[src/rtl/smg_pkg.sv]
// Shared types and constants for the seven-segment scan/page controller.
package smg_pkg;

  typedef enum logic [1:0] {
    LOAD = 2'd0,
    SCAN = 2'd1,
    GAP  = 2'd2
  } state_e;

  localparam logic [1:0] PAGE_FX   = 2'd0;
  localparam logic [1:0] PAGE_TM   = 2'd1;
  localparam logic [1:0] PAGE_ZK   = 2'd2;
  localparam logic [1:0] PAGE_LAST = PAGE_ZK;

  localparam int NUM_DIGITS = 8;

  function automatic logic [31:0] page_word(input logic [1:0]  page,
                                            input logic [31:0] fx,
                                            input logic [31:0] tm,
                                            input logic [31:0] zk);
    case (page)
      PAGE_TM: return tm;
      PAGE_ZK: return zk;
      default: return fx;
    endcase
  endfunction

  function automatic logic [1:0] next_page(input logic [1:0] page);
    return (page == PAGE_LAST) ? PAGE_FX : page + 2'd1;
  endfunction

endpackage

[src/rtl/smg_key_cond.sv]
// Page-key conditioner: 2-FF synchroniser, optional stability filter (SMG_DEBOUNCE_EN), rising-edge press pulse.
// press_o rises 3 cycles after the key, or DEBOUNCE_TICKS+3 cycles with the filter enabled.
module smg_key_cond #(
  parameter int DEBOUNCE_TICKS = 1000000
) (
  input  logic clk_i,
  input  logic rst_i,
  input  logic key_i,
  output logic press_o
);

  logic sync1_q;
  logic sync2_q;
  logic lvl;
  logic lvl_prev_q;

  always_ff @(posedge clk_i) begin
    if (rst_i) begin
      sync1_q    <= 1'b0;
      sync2_q    <= 1'b0;
      lvl_prev_q <= 1'b0;
    end else begin
      sync1_q    <= key_i;
      sync2_q    <= sync1_q;
      lvl_prev_q <= lvl;
    end
  end

`ifdef SMG_DEBOUNCE_EN
  localparam int CW = $clog2(DEBOUNCE_TICKS + 1);
  localparam logic [CW-1:0] CNT_LAST = CW'(DEBOUNCE_TICKS - 1);

  logic [CW-1:0] cnt_q;
  logic          lvl_q;

  // The level flips only after DEBOUNCE_TICKS consecutive disagreeing samples.
  always_ff @(posedge clk_i) begin
    if (rst_i) begin
      cnt_q <= '0;
      lvl_q <= 1'b0;
    end else if (sync2_q == lvl_q) begin
      cnt_q <= '0;
    end else if (cnt_q == CNT_LAST) begin
      cnt_q <= '0;
      lvl_q <= sync2_q;
    end else begin
      cnt_q <= cnt_q + 1'b1;
    end
  end

  assign lvl = lvl_q;
`else
  localparam int unused_debounce_ticks = DEBOUNCE_TICKS;
  assign lvl = sync2_q;
`endif

  assign press_o = lvl & ~lvl_prev_q;

endmodule

[src/rtl/smg_scan_ctrl.sv]
// 8-digit scan/page controller: LOAD/SCAN/GAP digit sequencing, frame-coherent snapshot, key/auto page stepping.
// All outputs registered; frame = 1 + 8*(DIGIT_TICKS+BLANK_TICKS) cycles. Optional key filter: SMG_DEBOUNCE_EN.
module smg_scan_ctrl
  import smg_pkg::*;
#(
  parameter int DIGIT_TICKS    = 50000,
  parameter int BLANK_TICKS    = 500,
  parameter int PAGE_FRAMES    = 200,
  parameter int DEBOUNCE_TICKS = 1000000
) (
  input  logic        clk_i,
  input  logic        rst_i,
  input  logic        key_page_i,
  input  logic        auto_en_i,
  input  logic [31:0] data_fx_i,
  input  logic [31:0] data_tm_i,
  input  logic [31:0] data_zk_i,
  output logic [2:0]  bit_sel_o,
  output logic [1:0]  d_m_o,
  output logic [31:0] disp_data_o,
  output logic        blank_o,
  output logic        frame_done_o
);

  localparam int TICK_MAX = (DIGIT_TICKS > BLANK_TICKS) ? DIGIT_TICKS : BLANK_TICKS;
  localparam int TW       = $clog2(TICK_MAX + 1);
  localparam int FW       = $clog2(PAGE_FRAMES + 1);

  localparam logic [TW-1:0] DIG_LAST   = TW'(DIGIT_TICKS - 1);
  localparam logic [TW-1:0] GAP_LAST   = TW'(BLANK_TICKS - 1);
  localparam logic [FW-1:0] DWELL_FULL = FW'(PAGE_FRAMES);
  localparam logic [2:0]    BIT_LAST   = 3'(NUM_DIGITS - 1);

  state_e        state_q, state_d;
  logic [TW-1:0] tick_q, tick_d;
  logic [FW-1:0] dwell_q, dwell_d;
  logic          pend_q, pend_d;
  logic [2:0]    bit_sel_q, bit_sel_d;
  logic [1:0]    d_m_q, d_m_d;
  logic [31:0]   disp_q, disp_d;
  logic          blank_q, blank_d;
  logic          frame_done_q, frame_done_d;
  logic          boundary;
  logic          advance;
  logic          press;

  smg_key_cond #(
    .DEBOUNCE_TICKS(DEBOUNCE_TICKS)
  ) u_key_cond (
    .clk_i  (clk_i),
    .rst_i  (rst_i),
    .key_i  (key_page_i),
    .press_o(press)
  );

  always_comb begin
    state_d   = state_q;
    tick_d    = tick_q;
    bit_sel_d = bit_sel_q;
    d_m_d     = d_m_q;
    disp_d    = disp_q;
    dwell_d   = auto_en_i ? dwell_q : '0;
    pend_d    = pend_q | press;
    boundary  = 1'b0;
    advance   = 1'b0;

    case (state_q)
      LOAD: begin
        disp_d    = page_word(d_m_q, data_fx_i, data_tm_i, data_zk_i);
        bit_sel_d = '0;
        tick_d    = '0;
        state_d   = SCAN;
      end
      SCAN: begin
        if (tick_q == DIG_LAST) begin
          tick_d = '0;
          if (BLANK_TICKS != 0)       state_d   = GAP;
          else if (bit_sel_q != BIT_LAST) bit_sel_d = bit_sel_q + 3'd1;
          else                        boundary  = 1'b1;
        end else begin
          tick_d = tick_q + 1'b1;
        end
      end
      GAP: begin
        if (tick_q == GAP_LAST) begin
          tick_d = '0;
          if (bit_sel_q != BIT_LAST) begin
            bit_sel_d = bit_sel_q + 3'd1;
            state_d   = SCAN;
          end else begin
            boundary = 1'b1;
          end
        end else begin
          tick_d = tick_q + 1'b1;
        end
      end
      default: state_d = LOAD;
    endcase

    // A press landing on the boundary cycle survives into the next frame's pending flag.
    if (boundary) begin
      state_d   = LOAD;
      bit_sel_d = '0;
      advance   = pend_q | (auto_en_i & (dwell_q == DWELL_FULL));
      if (advance) begin
        d_m_d   = next_page(d_m_q);
        dwell_d = '0;
        pend_d  = press;
      end else if (auto_en_i && dwell_q != DWELL_FULL) begin
        dwell_d = dwell_q + 1'b1;
      end
    end

    blank_d = (state_d != SCAN);
    if (BLANK_TICKS != 0)
      frame_done_d = (state_d == GAP) && (bit_sel_d == BIT_LAST) && (tick_d == GAP_LAST);
    else
      frame_done_d = (state_d == SCAN) && (bit_sel_d == BIT_LAST) && (tick_d == DIG_LAST);
  end

  always_ff @(posedge clk_i) begin
    if (rst_i) begin
      state_q      <= LOAD;
      tick_q       <= '0;
      dwell_q      <= '0;
      pend_q       <= 1'b0;
      bit_sel_q    <= '0;
      d_m_q        <= PAGE_FX;
      disp_q       <= '0;
      blank_q      <= 1'b1;
      frame_done_q <= 1'b0;
    end else begin
      state_q      <= state_d;
      tick_q       <= tick_d;
      dwell_q      <= dwell_d;
      pend_q       <= pend_d;
      bit_sel_q    <= bit_sel_d;
      d_m_q        <= d_m_d;
      disp_q       <= disp_d;
      blank_q      <= blank_d;
      frame_done_q <= frame_done_d;
    end
  end

  assign bit_sel_o    = bit_sel_q;
  assign d_m_o        = d_m_q;
  assign disp_data_o  = disp_q;
  assign blank_o      = blank_q;
  assign frame_done_o = frame_done_q;

endmodule

[config.mk]
export PLATFORM = asap7
export DESIGN_NAME = smg_scan_ctrl
export DESIGN_NICKNAME = d
export VERILOG_FILES = /design/src/rtl/smg_pkg.sv /design/src/rtl/smg_key_cond.sv /design/src/rtl/smg_scan_ctrl.sv
export SDC_FILE = /design/constraint.sdc
export NUM_CORES = 1
export LEC_CHECK = 0
export BUFFER_PORTS_ARGS = -buffer_cell BUFx2_ASAP7_75t_R
export CORE_UTILIZATION = 49
export CORNER = TC
export CTS_CLUSTER_DIAMETER = 8
export DETAILED_ROUTE_END_ITERATION = 8
export HOLD_SLACK_MARGIN = 15.0
export PLACE_DENSITY = 0.79
export SYNTH_ARGS = -nofsm -noshare
export SYNTH_HDL_FRONTEND = slang
export SYNTH_HIERARCHICAL = 1
export SYNTH_MINIMUM_KEEP_SIZE = 0
export SYNTH_SLANG_ARGS = --single-unit
[constraint.sdc]
# times in ps, capacitances in fF
create_clock -name clk_i -period 322 [get_ports clk_i]
set_input_delay 16.1 -clock clk_i [delete_from_list [all_inputs] [get_ports clk_i]]
set_output_delay 16.1 -clock clk_i [all_outputs]
set_load 1 [all_outputs]
==> results.sh <==
export IMPL_synth_adder_area_share_pct=0
export IMPL_grt_pass1_wl_mm=2.547
export IMPL_clk_pin_slew_ps=24
export IMPL_ys_flop_type="DFFHQNx1"
export IMPL_num_vias=5988
export IMPL_crit_chain="OR4x2 -> OR4x1 -> OR4x1 -> XNOR2x1 -> AO31x2 -> AND4x2"
export IMPL_totalPowerFinal_mw=0.5913
export IMPL_synth_area_leaders="DFFHQNx1 31%, AO21x1 15%, INVx1 6.5%"
export IMPL_grt_max_degree=57
export IMPL_routedWlPerCell_microns=1.700
export IMPL_routed_wl_mm=1.564
export IMPL_synth_top_area_share_pct=30.59
export IMPL_critical_path_buf_inv_count=0
export IMPL_finalSetupTns_ps=0
export IMPL_path_delay_family="simple AND/OR/NAND/NOR gates"
export IMPL_vias_per_cell=6.509
export IMPL_ios=139
export IMPL_finalClockSkew_ps=4.112
export IMPL_cellPowerDensity_mw_per_mm2=6773
export IMPL_grt_pass1_vias=5835
export IMPL_yosys_warnings=33
export IMPL_drt_pass1_iterations=4
export IMPL_dieWidth_microns=13.59
export IMPL_clock_latency_ps=64
export IMPL_synth_nets=694
export IMPL_synth_area_sq_um=65.77
export IMPL_period_share_pct=97.48
export IMPL_numCtsBuffers=9
export IMPL_yosysMostFrequentCell="AO21x1"
export IMPL_synthArstFlopShare_pct=0
export IMPL_grt_overflow=0
export IMPL_end_kind="register"
export IMPL_yosysUniqueCellTypes=34
export IMPL_drt_iter0_markers=184
export IMPL_fp_row_count=42
export IMPL_arrival_ps=364
export IMPL_drc=0
export IMPL_setup_violations=0
export IMPL_hp_class="in2reg"
export IMPL_grt_use_total_pct=10.61
export IMPL_cp_slowest_stage_delay_ps=68
export IMPL_tightest_slew_ps=101.4
export IMPL_critPathKind="reg2reg"
export IMPL_antenna_cells=0
export IMPL_cts_root_buf="BUFx4"
export IMPL_avgSynthCellArea_sq_um=0.1107
export IMPL_max_cap_viol_count=0
export IMPL_slowest_stage="DFFHQNx1"
export IMPL_syn_to_final_growth_pct=32.74
export IMPL_clock_fmax_mhz=3186
export IMPL_slew_violations=0
export IMPL_rsz0062_at_grt="false"
export IMPL_layout_drive_gt1_share_pct=43.54
export IMPL_synth_largest_area_cell="DFFHQNx1"
export IMPL_gp_congestion=0.5777
export IMPL_synth_seq_area_share_pct=30.59
export IMPL_worst_slack_ps=8.102
export IMPL_start_kind="register"
export IMPL_crit_required_ps=372
export IMPL_synthSimpleGateAreaFrac_pct=25.40
export IMPL_relSlewSlack_pct=68.31
export IMPL_h_tree_depth=3
export IMPL_cpMostUsedCell="OR4x1"
export IMPL_syn_inst=594
export IMPL_coreArea_sq_um=131.0
export IMPL_cp_max_fo=7
export IMPL_fin_nets=931
export IMPL_hold_viol=0
export IMPL_synth_comb_area_leader="compound AO/OA/AOI/OAI gates"
export IMPL_dp_hpwl_mm=1.157
export IMPL_outcome="completed"
export IMPL_ant_nets=0
export IMPL_dieHeight_microns=13.59
export IMPL_tritoncts="done"
export IMPL_die_area_sq_um=184.6
export IMPL_start_util_pct=50.19
export IMPL_cts_sinks=69
export IMPL_io_buffers=138
export IMPL_finalCriticalPeriod_ps=313.9
export IMPL_ir_drop_uv=2615
export IMPL_total_leakage_power_nw=79.20
export IMPL_ys_ff_latch=69
export IMPL_netlist_top_cells_count="111 x AO21x1, 97 x INVx1, 69 x DFFHQNx1"
export IMPL_ctsLongestPathBuffers=2
export IMPL_synth_xor_area_share_pct=2.505
export IMPL_pre_cts_slack_ps=6.442
export IMPL_synth_compound_area_share_pct=30.64
[final timing paths]
path                                     start               endpoint  slack, ps  depth (start not counted)
worst min register to register  u_key_cond/lvl  u_key_cond/lvl_prev_q         52                          1
worst min-delay path              data_zk_i[4]         disp_data_o[4]         20                          6
worst max-delay path                 tick_q[2]           frame_done_o          8                          6
worst max register to register       tick_q[2]           frame_done_o          8                          6
[flip-flops by register name, indices dropped and copies added, names as in the netlist]
name	count
state_q	2
disp_data_o	32
bit_sel_o	3
blank_o	1
frame_done_o	1
tick_q	16
u_key_cond/lvl_prev_q	1
pend_q	1
d_m_o	2
u_key_cond/lvl	1
u_key_cond/sync1_q	1
dwell_q	8
[cell type report]
class | count | area, sq um
Clock buffer | 15 | 2.070
Clock inverter | 1 | 0.07290
Fill cell | 645 | 43.74
Inverter | 98 | 4.301
Multi-Input combinational cell | 389 | 38.52
Sequential cell | 69 | 20.15
Tap cell | 84 | 2.449
Timing Repair Buffer | 264 | 19.74
[kinds of logic (layout without fill, tap and decap cells)]
| family | count (synthesis) | in the layout |
|---|---|---|
| AO/OA/AOI/OAI | 200 | 200 |
| XOR/XNOR | 10 | 10 |
| buffers and inverters | 136 | 378 |
| flip-flops | 69 | 69 |
| AND/OR/NAND/NOR | 179 | 179 |
[worst register-to-register path, stage delays in order, from the launching register on]
cell      delay [ps]
DFFHQNx1          68
OR4x2             62
OR4x1             43
OR4x1             44
XNOR2x1           22
AO31x2            27
AND4x2            35
[layout by cell type (no fill, tap or decap), types with 2 or more instances in the layout]
cell type / n
BUFx6f: 3
OA21x2: 8
XOR2x2: 4
INVx1: 97
AND4x1: 8
BUFx4: 9
NOR2x1: 46
AND5x1: 4
AOI21x1: 36
OR2x2: 7
OAI21x1: 7
AND2x2: 17
NAND2x1: 44
OR4x1: 7
AND3x1: 13
AND2x4: 2
BUFx3: 19
NOR3x1: 3
XNOR2x2: 3
OR4x2: 3
XNOR2x1: 3
DFFHQNx1: 68
BUFx10: 2
OA211x2: 33
AO21x1: 111
OR5x1: 7
BUFx4f: 2
BUFx2: 243
OR3x1: 15
[where the power goes]
| part | switching, mW | internal (mW) |
|---|---|---|
| sequential | 0.00581 | 0.262 |
| clock | 0.0901 | 0.122 |
| combinational | 0.0485 | 0.0625 |
[per-layer routing]
metal  global-route usage, %  vias up  wire length, microns
M2                     21.26     3071                   535
M1                         -     2461                     -
M6                         0        0                     0
M7                         0        -                     0
M4                     4.878       93                   184
M5                     3.950        2                    81
M3                     21.71      361                   763
[timing repair]
action                                  in CTS  in global routing
hold buffers                               104                  0
gates resized for setup                      0                  1
endpoints found under the hold margin       45                  0
endpoints found under the setup margin       0                  1
setup buffers                                0                  0
[metrics by stage]
step	area [sq um]	hold WS, ps	std cells	util [%]
6_report	87.31	19.63	920	66.62
5_1_grt	87.31	16.14	920	66.62
4_1_cts	87.29	17.49	920	66.61
3_5_place_dp	77.57	38.41	800	59.19
3_3_place_gp	77.57	38.33	800	59.19
2_1_floorplan	65.77	11.60	594	-
Note: power is estimated with default switching activity, not from simulation.
